==> src/rtl/nibble_adder_pkg.sv <==
// Shared definitions for the nibble-serial adder.
//   NIBBLE_W     - width of one datapath slice (one nibble)
//   nsa_state_t  - controller state encoding
package nibble_adder_pkg;

    localparam int NIBBLE_W = 4;

    typedef enum logic [1:0] {
        IDLE = 2'd0,
        RUN  = 2'd1,
        DONE = 2'd2
    } nsa_state_t;

endpackage : nibble_adder_pkg

==> src/rtl/adder_4bit_proc.sv <==
// 4-bit ripple-carry adder, purely combinational.
// Ports:
//   ina, inb   - 4-bit addends
//   carry_in   - carry into bit 0
//   sum_out    - 4-bit sum
//   carry_out  - carry out of bit 3
module adder_4bit_proc (
    input  logic [3:0] ina,
    input  logic [3:0] inb,
    input  logic       carry_in,
    output logic [3:0] sum_out,
    output logic       carry_out
);

    logic [4:0] carry;

    always_comb begin
        carry    = '0;
        sum_out  = '0;
        carry[0] = carry_in;
        for (int i = 0; i < 4; i++) begin
            sum_out[i]   = ina[i] ^ inb[i] ^ carry[i];
            carry[i + 1] = (ina[i] & inb[i]) | (carry[i] & (ina[i] ^ inb[i]));
        end
        carry_out = carry[4];
    end

endmodule : adder_4bit_proc

==> src/rtl/nibble_serial_adder.sv <==
// Wide adder that processes one nibble per clock through a single 4-bit
// ripple adder. Operands are taken on a valid/ready handshake, the sum is
// assembled nibble by nibble and offered on a second valid/ready handshake.
//
// state | meaning
// ------+---------------------------------------------------------------
// IDLE  | waiting for operands, in_ready high
// RUN   | one nibble added per edge, NIBBLES edges total
// DONE  | result held on out_sum/out_cout until out_ready
//
// Ports:
//   clk, rst_n            - clock, async active-low reset
//   in_valid/in_ready     - operand handshake
//   in_a, in_b, in_cin    - operands and carry into nibble 0
//   out_valid/out_ready   - result handshake
//   out_sum, out_cout     - registered result and carry out of top nibble
//   busy                  - high in RUN or DONE
module nibble_serial_adder
    import nibble_adder_pkg::*;
#(
    parameter int NIBBLES = 4
) (
    input  logic                      clk,
    input  logic                      rst_n,
    input  logic                      in_valid,
    output logic                      in_ready,
    input  logic [4*NIBBLES-1:0]      in_a,
    input  logic [4*NIBBLES-1:0]      in_b,
    input  logic                      in_cin,
    output logic                      out_valid,
    input  logic                      out_ready,
    output logic [4*NIBBLES-1:0]      out_sum,
    output logic                      out_cout,
    output logic                      busy
);

    localparam int W     = NIBBLE_W * NIBBLES;
    localparam int IDX_W = (NIBBLES > 1) ? $clog2(NIBBLES) : 1;
    localparam logic [IDX_W-1:0] LAST_IDX = IDX_W'(NIBBLES - 1);

    nsa_state_t         state;
    logic [W-1:0]       a_q;
    logic [W-1:0]       b_q;
    logic [W-1:0]       s_q;
    logic               c_q;
    logic [IDX_W-1:0]   idx;

    logic [NIBBLE_W-1:0] nib_sum;
    logic                nib_cout;
    logic [W-1:0]        nib_sum_top;

    adder_4bit_proc u_adder (
        .ina       (a_q[NIBBLE_W-1:0]),
        .inb       (b_q[NIBBLE_W-1:0]),
        .carry_in  (c_q),
        .sum_out   (nib_sum),
        .carry_out (nib_cout)
    );

    // New nibble lands in the top slot; written as a shift so that the
    // single-nibble configuration needs no special case.
    assign nib_sum_top = W'(nib_sum) << (W - NIBBLE_W);

    always_ff @(posedge clk or negedge rst_n) begin
        if (!rst_n) begin
            state <= IDLE;
            a_q   <= '0;
            b_q   <= '0;
            s_q   <= '0;
            c_q   <= 1'b0;
            idx   <= '0;
        end else begin
            case (state)
                IDLE: begin
                    if (in_valid) begin
                        a_q   <= in_a;
                        b_q   <= in_b;
                        c_q   <= in_cin;
                        s_q   <= '0;
                        idx   <= '0;
                        state <= RUN;
                    end
                end
                RUN: begin
                    a_q <= a_q >> NIBBLE_W;
                    b_q <= b_q >> NIBBLE_W;
                    s_q <= (s_q >> NIBBLE_W) | nib_sum_top;
                    c_q <= nib_cout;
                    idx <= idx + 1'b1;
                    if (idx == LAST_IDX) begin
                        state <= DONE;
                    end
                end
                DONE: begin
                    if (out_ready) begin
                        state <= IDLE;
                    end
                end
                default: state <= IDLE;
            endcase
        end
    end

    assign in_ready  = (state == IDLE);
    assign out_valid = (state == DONE);
    assign busy      = (state == RUN) || (state == DONE);
    assign out_sum   = s_q;
    assign out_cout  = c_q;

endmodule : nibble_serial_adder

==> config.mk <==
export PLATFORM = ihp-sg13g2
export DESIGN_NAME = nibble_serial_adder
export DESIGN_NICKNAME = d
export VERILOG_FILES = /design/src/rtl/nibble_adder_pkg.sv /design/src/rtl/adder_4bit_proc.sv /design/src/rtl/nibble_serial_adder.sv
export SDC_FILE = /design/constraint.sdc
export NUM_CORES = 1
export LEC_CHECK = 0
export ABC_CLOCK_PERIOD_IN_PS = 900
export BUFFER_PORTS_ARGS = -buffer_cell sg13g2_buf_4
export CAP_MARGIN = 5
export CORE_ASPECT_RATIO = 2
export CORE_MARGIN = 30
export CORE_UTILIZATION = 25
export DETAILED_ROUTE_END_ITERATION = 12
export GPL_TIMING_DRIVEN = 0
export HOLD_SLACK_MARGIN = 0.15
export PLACE_DENSITY = 0.46
export SLEW_MARGIN = 40
export SYNTH_ARGS = -nofsm -noshare
export SYNTH_HDL_FRONTEND = slang
export SYNTH_SLANG_ARGS = --single-unit
==> constraint.sdc <==
create_clock -name clk -period 0.9 [get_ports clk]
set_input_delay 0.045 -clock clk [delete_from_list [all_inputs] [get_ports clk]]
set_output_delay 0.045 -clock clk [all_outputs]
set_load 0.03 [all_outputs]
==> results of run 1 <==
-- state kept, by name, summed over array words and instances (netlist names) --
| register | count |
|---|---|
| idx | 2 |
| a_q | 16 |
| state | 2 |
| out_cout | 1 |
| b_q | 16 |
| out_sum | 16 |
-- stage by stage --
| step | power (W) | cell area [um^2] |
|---|---|---|
| floorplan | 0.00786 | 4550 |
| global placement | 0.00907 | 5360 |
| detailed placement | 0.00928 | 5500 |
| CTS | 0.0115 | 6520 |
| global route | 0.0126 | 6840 |
| finish | 0.0120 | 6840 |
-- timing repair --
action	CTS	global route
endpoints found under the hold margin	25	3
resized for setup	42	26
endpoints found under the setup margin	43	49
hold buffers	26	3
setup buffers	17	11
pin swaps	8	17
-- cells in the final DEF, fill, tap and decap left out --
master         instances
buf_1                 30
nor2b_1                1
dlygate4sd3_1         29
a21oi_1                2
buf_8                 22
o21ai_1               17
a21oi_2                1
nand2_1               14
nand2b_1               4
or2_1                  1
inv_1                 16
xor2_1                 3
dfrbpq_2               6
nor3_1                 1
inv_4                  1
xnor2_1                4
nand2_2                4
buf_4                 58
nand3_1                3
a22oi_1               21
nor2b_2                1
a21o_1                 2
dfrbpq_1              47
buf_2                  8
nor2_1                 4
buf_16                 5
mux2_1                48
nor2_2                 5
and2_1                 1
nor3_2                 1
or4_1                  1
-- worst max-delay path by stage --
stage | endpoint | slack [ps] | startpoint
2_1_floorplan | state[1]$_DFFE_PN0P_ | 10 | state[0]$_DFFE_PN0P_
3_3_place_gp | a_q[9]$_DFFE_PN0P_ | -110 | state[1]$_DFFE_PN0P_
3_5_place_dp | a_q[10]$_DFFE_PN0P_ | -310 | state[1]$_DFFE_PN0P_
4_1_cts | busy | -30 | state[0]$_DFFE_PN0P_
5_1_grt | out_cout$_DFFE_PN0P_ | -90 | b_q[0]$_DFFE_PN0P_
6_report | b_q[1]$_DFFE_PN0P_ | -10 | state[1]$_DFFE_PN0P_
-- worst max-delay path: stages, from the launching register on --
cell and delay [ps]:
dfrbpq_2 210, inv_4 40, nand2_2 60, buf_4 120, buf_8 90, mux2_1 160, mux2_1 120
-- kinds of logic (layout without fill, tap and decap cells) --
logic type             after synthesis  in the layout  synth area share (%)
buffers and inverters               25            169                  4.31
AND/OR/NAND/NOR                     41             41                  7.54
AO/OA/AOI/OAI                       43             43                  9.68
XOR/XNOR                             7              7                  2.23
flip-flops                          53             53                  57.1
multiplexers                        48             48                  19.1
-- metal layers --
layer	routed length, um	vias to the layer above	part of all wire, %	GRT usage (%)
Metal3	4870	13	42	6.13
Metal2	6540	977	57	11.3
Metal1	-	1095	-	-
Metal5	0	-	0	0
Metal4	40	0	0.35	0
-- where the power goes --
group	total (W)	internal [W]	switching, W
clock network	0.00133	0.000746	0.000583
registers	0.00518	0.00467	0.000512
logic	0.00548	0.00331	0.00217
-- final cells by class --
type | instances | area [um^2]
multi-input cells | 139 | 1790
inverters | 14 | 81.6
flip-flops and latches | 53 | 2610
clock buffers | 9 | 212
clock inverters | 3 | 16.3
fillers | 1115 | 11100
plain buffers | 11 | 201
repair buffers | 132 | 1940
==> results by group, run 1 <==
Logic synthesis
  – Post-Syn Instances: between 200 and 250
  – Synth top area cells: dfrbpq_1 (57%), mux2_1 (19%), a22oi_1 (5.0%), o21ai_1 (3.4%), nand2_1 (2.7%)
  – Ys flop type: dfrbpq_1
  – Commonest cells post-synth: dfrbpq_1 (53), mux2_1 (48), a22oi_1 (21), nand2_1 (17), o21ai_1 (17)
  – Sequential fraction of the synthesis area: roughly 57%
  – Mapped Nets: between 200 and 300
  – Synthesized cell area: 4550 um^2
  – Synth top area share: a little under three fifths
  – Mean post-synth cell area: between 20 and 25 um^2
  – Distinct cell type count after synthesis: 26
  – Synthesized flop and latch total: between 50 and 60
  – Most common cell in the synthesized netlist: dfrbpq_1
  – Synth Warn #: 1
  – Synth area leader: dfrbpq_1

Routing
  – Drt drc: 0
  – Vias per cell: 5.78
  – Total detailed-routing wirelength: 11500 um
  – Post-DRT Antenna Nets: 0
  – Number of detailed-route iterations in the first pass: 3
  – Vias: about 2100
  – Routed length per instance: between 30 and 40 um
  – Starting DRT DRC Count: 75

Timing
  – Max frequency: approximately 1.1 GHz
  – Setup TNS: -33.7 ps
  – Slew @ Worst Pin: 251 ps
  – Slew Viols, Final: 0
  – RSZ-0062 raised after global routing: yes
  – Slew margin rel.: between 90% and 100%
  – Fin crit period: roughly 910 ps
  – Final hold slack: around 170 ps
  – Final hold violation count: 0
  – Final count of negative-setup-slack endpoints: 10
  – Max-fanout violation count: 0
  – Fin crit share: 101%
  – Post-layout worst setup margin: -9.95 ps
  – Worst-case clock skew: approximately 2.1 ps

Final layout
  – Finished Layout Cells: ~360
  – Final core occ: between 30% and 40%
  – Fraction of layout instances using a drive strength above 1: between 30% and 40%
  – Diodes inserted: 0
  – Area grow syn2layout: 50.4%
  – Final Net Count: between 300 and 400

Worst hold path
  – Hold path cells: 3
  – Worst Hold Class: in2reg
  – WHS Endpoint: a_q[8]$_DFFE_PN0P_
  – Hold_sp: in_a[8]

Power and ir drop
  – Pwr/cell area: 1750 nW/um^2
  – P_leak: about 760 nW
  – Maximum VDD drop: around 0.017 V

Critical path
  – R2r setup slk: -10 ps
  – Reg2reg start: state[1]$_DFFE_PN0P_
  – Worst Setup Start Kind: register
  – Crit path arrival time: between 900 and 1000 ps
  – Critical Path End Type: register
  – WS Path Type: reg2reg
  – Largest fanout on the critical path: 8
  – R2R depth: 6
  – CP required: between 900 and 1000 ps
  – Worst R2R End: b_q[1]$_DFFE_PN0P_

Clock network
  – Reg clk slew, reported paths: approximately 30 ps
  – Max clock buf depth: 2
  – Cts bufs inserted: 9
  – CTS root buf: buf_8
  – CTS Sinks: between 50 and 60
  – Clk Latency, worst-skew pair: between 150 and 200 ps
  – # H-tree levels: 3
  – Clock tree from TritonCTS: done

Global routing
  – Vias in the first global route: ~2200
  – Grt ovf: 0
  – First-pass GRT wire length: between 15000 and 20000 um
  – Largest net degree at the start of global routing: 9
  – Antenna violations before repair: 0
  – Total track usage: under 10%

Floorplan
  – Starting Density: 25.3%
  – Core box area: around 18000 um^2
  – Die Ht: about 250 um
  – Tap Count: 0
  – Num rows: 50
  – IO Count: 57
  – Die width: between 150 and 200 um
  – Die area: ~39000 um^2

Placement
  – I/O Buffers: 56
  – Detail Placement HPWL: 8790 um
  – GP Congestion: ~0.5
  – Placement Setup Slack: -314 ps
  – Cells after DPL: 292

Outcome
  – Status: finished, violations left
  – Failing checks: setup timing

Job
  – # Max-Cap Violations: 0
Note: power is estimated with default switching activity, not from simulation.
==> run 2, diff against run 1 <==
--- a/config.mk
+++ b/config.mk
@@ -12,9 +12,9 @@
 export CORE_MARGIN = 30
 export CORE_UTILIZATION = 25
 export DETAILED_ROUTE_END_ITERATION = 12
-export GPL_TIMING_DRIVEN = 0
 export HOLD_SLACK_MARGIN = 0.15
 export PLACE_DENSITY = 0.46
+export SKIP_LAST_GASP = 1
 export SLEW_MARGIN = 40
 export SYNTH_ARGS = -nofsm -noshare
 export SYNTH_HDL_FRONTEND = slang
==> constraint.sdc (replaced) <==
create_clock -name clk -period 0.9 [get_ports clk]
set_input_delay 0.045 -clock clk [delete_from_list [all_inputs] [get_ports clk]]
set_output_delay 0.045 -clock clk [all_outputs]
set_load 0.05 [all_outputs]
==> run 2 against run 1 <==
Via count shrank 8.5%. Non-clock buffer count decreased by 26. Sequential power fell by 1%. The flow still finishes with violations (setup timing). Cell area is 7.2% lower. Critical endpoint is now out_cout$_DFFE_PN0P_. Combinational power is 8.2% lower.
==> results by group, run 2 (same netlist as run 1, synthesis figures left out) <==
Outcome
  – Status: finished, violations left
  – Failing checks: setup timing

Timing
  – Worst-case clock skew: 4.31 ps (+2.20 ps)
  – Max-fanout violation count: 0 (unchanged)
  – Fin crit share: 101% (-0.43 points)
  – RSZ-0062 raised after global routing: yes
  – Slew Viols, Final: 0 (unchanged)
  – Final hold slack: 162 ps (-5.80 ps)
  – Final count of negative-setup-slack endpoints: 4 (-6)
  – Max frequency: 1.10 GHz (+0.42%)
  – Slew margin rel.: 91.5% (+1.4 points)
  – Post-layout worst setup margin: -6.11 ps (+3.85 ps)
  – Fin crit period: 906 ps (-3.85 ps)
  – Final hold violation count: 0 (unchanged)
  – Slew @ Worst Pin: 214 ps (-36.2 ps)

Critical path
  – Reg2reg start: b_q[0]$_DFFE_PN0P_
  – Worst R2R End: out_cout$_DFFE_PN0P_
  – Worst Setup Start Kind: register
  – Critical path depth: 5 (-1)
  – Critical path, cell by cell: a21oi_2, nor3_2, o21ai_1, o21ai_1, a21o_1
  – WS Path Type: reg2reg
  – CP max stage cell: dfrbpq_2
  – CP required: 970 ps (about the same)
  – Buffers & Inverters on Critical Path: 0 (-3)
  – Critical Path End Type: register
  – Top delay family on crit path: compound AO/OA/AOI/OAI gates
  – Largest fanout on the critical path: 4 (-4)
  – Cell mode on critical path: o21ai_1
  – Critical Path Max Stage Delay: 220 ps (about the same)
  – R2r setup slk: -6 ps (about the same)
  – R2R depth: 5 (-1)
  – Crit path arrival time: 970 ps (about the same)

Clock network
  – Clock tree from TritonCTS: done
  – Reg clk slew, reported paths: 30 ps (about the same)
  – CTS root buf: buf_8
  – Cts bufs inserted: 9 (unchanged)
  – Max clock buf depth: 2 (unchanged)
  – CTS Sinks: 53 (unchanged)
  – # H-tree levels: 3 (unchanged)
  – Clk Latency, worst-skew pair: 180 ps (about the same)

Job
  – # Max-Cap Violations: 0 (unchanged)

Global routing
  – Largest net degree at the start of global routing: 9 (unchanged)
  – Total track usage: 3.76% (-0.45 points)
  – Antenna violations before repair: 0 (unchanged)
  – Grt ovf: 0 (unchanged)
  – First-pass GRT wire length: 15300 um (-9.7%)
  – Vias in the first global route: 2074 (-6.7%)

Floorplan
  – IO Count: 57 (unchanged)
  – Core box area: 18000 um^2 (unchanged)
  – Die width: 155 um (unchanged)
  – Tap Count: 0 (unchanged)
  – Die Ht: 251 um (unchanged)
  – Num rows: 50 (unchanged)
  – Die area: 39000 um^2 (unchanged)
  – Starting Density: 25.3% (unchanged)

Worst hold path
  – Worst Hold Class: in2reg
  – WHS Endpoint: a_q[4]$_DFFE_PN0P_
  – Hold_sp: in_a[4]
  – Hold path cells: 3 (unchanged)

Routing
  – Routed length per instance: 30.9 um (-2.7%)
  – Vias: 1907 (-8.5%)
  – Post-DRT Antenna Nets: 0 (unchanged)
  – Number of detailed-route iterations in the first pass: 4 (+1)
  – Vias per cell: 5.69 (-1.4%)
  – Starting DRT DRC Count: 91 (+21%)
  – Drt drc: 0 (unchanged)
  – Total detailed-routing wirelength: 10300 um (-9.7%)

Power and ir drop
  – Maximum VDD drop: 0.0228 V (+34%)
  – Pwr/cell area: 1810 nW/um^2 (+3.1%)
  – P_leak: 772 nW (+1.9%)
  – Design Power: 0.0115 W (-4.3%)

Final layout
  – Area grow syn2layout: 39.6%
  – Fraction of layout instances using a drive strength above 1: 29.9% (-1.2 points)
  – Diodes inserted: 0 (unchanged)
  – Fillers: 1157 (+3.8%)
  – Commonest non-fill, non-tap cell in the layout: buf_4
  – Final Net Count: 371 (-6.5%)
  – Finished Layout Cells: 335 (-7.2%)
  – Commonest non-fill, non-tap cells in the layout: buf_4 (61), dfrbpq_1 (50), mux2_1 (48)
  – Final instance area: 6350 um^2 (-7.2%)

Placement
  – GP Congestion: 0.497 (-0.52%)
  – DP Area: 5660 um^2 (+2.9%)
  – I/O Buffers: 56 (unchanged)
  – Detail Placement HPWL: 8430 um (-4.1%)
  – Cells after DPL: 302 (+3.4%)
==> run 2: changes by cell type in the layout (fill, tap and decap cells not counted), sizes merged <==
cell	change
buf	-13
dlygate4sd3	-13
==> run 2: layout make-up <==
cell class                 count  area (um^2)  share of cell area, %
clock buffer                   9          212                   3.34
clock inverter                 3         16.3                  0.257
timing repair buffer         117         1670                   26.4
multi-input combinational    139         1770                   27.8
sequential                    53         2600                   41.0
inverter                      14         78.0                   1.23
==> run 2: metal layers <==
metal / global-route usage, % / vias to the layer above / wire, um
Metal1: - / 1040 / -
Metal2: 9.98 / 852 / 5850
Metal3: 5.56 / 15 / 4440
Metal4: 0 / 0 / 53
Metal5: 0 / - / 0
==> run 2: report_power, final <==
part	internal [W]	total (W)	switching, W
Combinational	0.00277	0.00503	0.00226
Clock	0.000746	0.00132	0.000575
Sequential	0.00466	0.00512	0.000465
==> run 2: worst max-delay path by stage <==
| stage | endpoint | slack (ps) | startpoint |
|---|---|---|---|
| final | out_cout$_DFFE_PN0P_ | -6 | b_q[0]$_DFFE_PN0P_ |
| after global routing | a_q[2]$_DFFE_PN0P_ | -70 | state[0]$_DFFE_PN0P_ |
| after CTS | out_cout$_DFFE_PN0P_ | -10 | b_q[0]$_DFFE_PN0P_ |
| after global placement | out_cout$_DFFE_PN0P_ | -60 | b_q[0]$_DFFE_PN0P_ |
| after floorplan | busy | -6 | state[0]$_DFFE_PN0P_ |
| after detailed placement | out_cout$_DFFE_PN0P_ | -50 | b_q[0]$_DFFE_PN0P_ |
==> run 2: worst min-delay path, delay by kind of cell <==
| kind | cells | cell delay, ps |
|---|---|---|
| buffers and inverters | 1 | 60 |
| multiplexers | 2 | 170 |
==> run 2: what timing repair did <==
item / 4_1_cts / 5_1_grt
pin swaps: 1 / 9
setup endpoints to repair: 27 / 44
gates resized for setup: 5 / 13
endpoints found under the hold margin: 15 / 2
setup buffers: 2 / 5
hold buffers: 14 / 2
==> run 2: metrics by stage <==
step | setup TNS, ps | utilization (%) | worst slack [ps]
floorplan | -5.53 | - | -5.53
finish | -7.68 | 35.4 | -6.11
detailed placement | -207 | 31.5 | -53.8
CTS | -50.2 | 34.3 | -12.2
global placement | -275 | 31.5 | -56.8
global route | -1870 | 35.4 | -70.2
==> run 3, diff against run 2 <==
--- a/config.mk
+++ b/config.mk
@@ -5,15 +5,15 @@
 export SDC_FILE = /design/constraint.sdc
 export NUM_CORES = 1
 export LEC_CHECK = 0
-export ABC_CLOCK_PERIOD_IN_PS = 900
+export ABC_CLOCK_PERIOD_IN_PS = 1000
 export BUFFER_PORTS_ARGS = -buffer_cell sg13g2_buf_4
 export CAP_MARGIN = 5
 export CORE_ASPECT_RATIO = 2
-export CORE_MARGIN = 30
+export CORE_MARGIN = 20
 export CORE_UTILIZATION = 25
 export DETAILED_ROUTE_END_ITERATION = 12
 export HOLD_SLACK_MARGIN = 0.15
-export PLACE_DENSITY = 0.46
+export PLACE_DENSITY = 0.45
 export SKIP_LAST_GASP = 1
 export SLEW_MARGIN = 40
 export SYNTH_ARGS = -nofsm -noshare
==> constraint.sdc (replaced) <==
create_clock -name clk -period 1 [get_ports clk]
set_input_delay 0.05 -clock clk [delete_from_list [all_inputs] [get_ports clk]]
set_output_delay 0.05 -clock clk [all_outputs]
set_load 0.05 [all_outputs]
==> run 3 against run 2 <==
The flow now finishes without violations. Cell area shrank 3.7%. Register-to-register slack better by 50 ps. Clock power shrank 9%. Sequential cell count unchanged. Final cell count shrank 3.0%. Sequential share of layout area is 1.5 points higher.
==> results by group, run 3 (same netlist as run 1, synthesis figures left out) <==
Power and ir drop
  – Design Power: 0.00980 W (-15%)
  – P_leak: 760 nW (-1.5%)
  – Maximum VDD drop: 0.0106 V (-53%)
  – Pwr/cell area: 1600 nW/um^2 (-11%)

Clock network
  – Postcts setup bufs: 0 (-2)
  – Clk Latency, worst-skew pair: 180 ps (about the same)
  – # H-tree levels: 3 (unchanged)
  – CTS Sinks: 53 (unchanged)
  – Clock tree from TritonCTS: done
  – CTS root buf: buf_8
  – Cts bufs inserted: 9 (unchanged)
  – Max clock buf depth: 2 (unchanged)
  – Reg clk slew, reported paths: 30 ps (about the same)

Final layout
  – Fraction of layout instances using a drive strength above 1: 26.2% (-3.7 points)
  – Final core occ: 34.8% (-0.60 points)
  – Finished Layout Cells: 325 (-3.0%)
  – Commonest non-fill, non-tap cells in the layout: buf_4 (59), dfrbpq_1 (52), mux2_1 (48)
  – Commonest non-fill, non-tap cell in the layout: buf_4
  – Fillers: 1134 (-2.0%)
  – Area grow syn2layout: 34.5%
  – Final Net Count: 361 (-2.7%)
  – Diodes inserted: 0 (unchanged)

Floorplan
  – Die area: 31200 um^2 (-20%)
  – IO Count: 57 (unchanged)
  – Tap Count: 0 (unchanged)
  – Num rows: 49 (-2.0%)
  – Die width: 135 um (-13%)
  – Starting Density: 25.8% (+0.52 points)
  – Core box area: 17600 um^2 (-2.0%)
  – Die Ht: 231 um (-8.0%)

Timing
  – Max-fanout violation count: 0 (unchanged)
  – Fin crit period: 958 ps (+52.2 ps)
  – Final hold violation count: 0 (unchanged)
  – Fin crit share: 95.8% (-4.8 points)
  – Worst-case clock skew: 3.03 ps (-1.28 ps)
  – Max frequency: 1.04 GHz (-5.4%)
  – Slew @ Worst Pin: 201 ps (-13.3 ps)
  – Final count of negative-setup-slack endpoints: 0 (-4)
  – Slew margin rel.: 92.0% (+0.53 points)
  – RSZ-0062 raised after global routing: yes
  – Slew Viols, Final: 0 (unchanged)

Critical path
  – R2R depth: 5 (unchanged)
  – Critical Path End Type: register
  – Crit path arrival time: 1020 ps (+50 ps)
  – Reg2reg start: a_q[1]$_DFFE_PN0P_
  – Largest fanout on the critical path: 5 (+1)
  – Worst R2R End: out_sum[15]$_DFFE_PN0P_
  – R2r setup slk: 40 ps (+50 ps)
  – CP required: 1060 ps (+90 ps)
  – Worst Setup Start Kind: register
  – WS Path Type: reg2reg

Placement
  – GP Congestion: 0.521 (+4.7%)
  – Detail Placement HPWL: 7470 um (-11%)
  – Cells after DPL: 294 (-2.6%)
  – I/O Buffers: 56 (unchanged)

Routing
  – Number of detailed-route iterations in the first pass: 6 (+2)
  – DR WL Metal3: 4080 um (-8.0%)
  – Starting DRT DRC Count: 119 (+31%)
  – Wire length on Metal2: 5380 um (-8.1%)
  – Routed length per instance: 29.3 um (-5.0%)
  – Vias per cell: 5.66 (-0.65%)
  – Total detailed-routing wirelength: 9540 um (-7.8%)
  – Post-DRT Antenna Nets: 0 (unchanged)
  – Drt drc: 0 (unchanged)
  – Vias: 1838 (-3.6%)
  – Metal4 wire len: 75 um (+42%)

Worst hold path
  – WHS Endpoint: a_q[6]$_DFFE_PN0P_
  – Worst Hold Class: in2reg
  – Hold path cells: 3 (unchanged)
  – Hold_sp: in_a[6]

Global routing
  – Total track usage: 4.41% (+0.65 points)
  – Vias in the first global route: 1999 (-3.6%)
  – First-pass GRT wire length: 14400 um (-6.1%)
  – Grt ovf: 0 (unchanged)
  – Largest net degree at the start of global routing: 9 (unchanged)
  – Antenna violations before repair: 0 (unchanged)

Outcome
  – Status: finished clean

Job
  – # Max-Cap Violations: 0 (unchanged)
[run 3: changes by cell type in the layout (fill, tap and decap cells not counted), sizes merged]
cell	before	now
buf	110	97
dlygate4sd3	16	19
[run 3: worst max path at each step]
stage / to / depth (start not counted) / slack (ps) / from
4_1_cts: out_sum[12]$_DFFE_PN0P_ / 5 / 40 / state[0]$_DFFE_PN0P_
3_3_place_gp: out_sum[15]$_DFFE_PN0P_ / 5 / 70 / a_q[1]$_DFFE_PN0P_
5_1_grt: busy / 4 / -10 / state[0]$_DFFE_PN0P_
3_5_place_dp: out_sum[12]$_DFFE_PN0P_ / 5 / 60 / state[0]$_DFFE_PN0P_
6_report: out_sum[15]$_DFFE_PN0P_ / 5 / 40 / a_q[1]$_DFFE_PN0P_
2_1_floorplan: out_sum[15]$_DFFE_PN0P_ / 5 / 40 / out_cout$_DFFE_PN0P_
[run 3: where the power goes]
group,switching [W],internal (W),total [W]
sequential,0.000429,0.00419,0.00462
combinational,0.00190,0.00208,0.00398
clock,0.000528,0.000671,0.00120
[run 3: area by class of cell]
class / count / area [um^2] / area share (%)
Inverter: 14 / 78.0 / 1.28
Sequential cell: 53 / 2600 / 42.5
Timing Repair Buffer: 107 / 1450 / 23.8
Clock buffer: 9 / 212 / 3.47
Multi-Input combinational cell: 139 / 1760 / 28.8
Clock inverter: 3 / 16.3 / 0.267
[run 3: repair_timing]
item / in CTS / in global routing
endpoints found under the hold margin: 17 / 4
setup endpoints to repair: 1 / 12
pin swaps: 0 / 0
resized for setup: 1 / 3
hold buffers: 15 / 4
cloned: 0 / 0
[run 3: per-layer routing]
| metal | share of wire (%) | track usage (%) | up-vias |
|---|---|---|---|
| Metal5 | 0 | 0 | - |
| Metal4 | 0.79 | 0 | 0 |
| Metal3 | 43 | 6.47 | 13 |
| Metal2 | 56 | 11.7 | 805 |
| Metal1 | - | - | 1020 |
[run 3: critical path, cell delays in order (launching register included)]
cell and delay (ps):
dfrbpq_1 250, nor2_1 80, nor3_2 110, o21ai_1 140
or4_1 220, nand3_1 40
[run 3: stage by stage]
step | setup slack, ps | hold WS (ps) | TNS [ps] | cell area [um^2]
2_1_floorplan | 43.1 | 147 | 0 | 4550
3_3_place_gp | 74.9 | 257 | 0 | 5560
3_5_place_dp | 57.9 | 257 | 0 | 5560
4_1_cts | 43.1 | 151 | 0 | 6040
5_1_grt | -13.1 | 153 | -34.7 | 6120
6_report | 41.7 | 162 | 0 | 6120
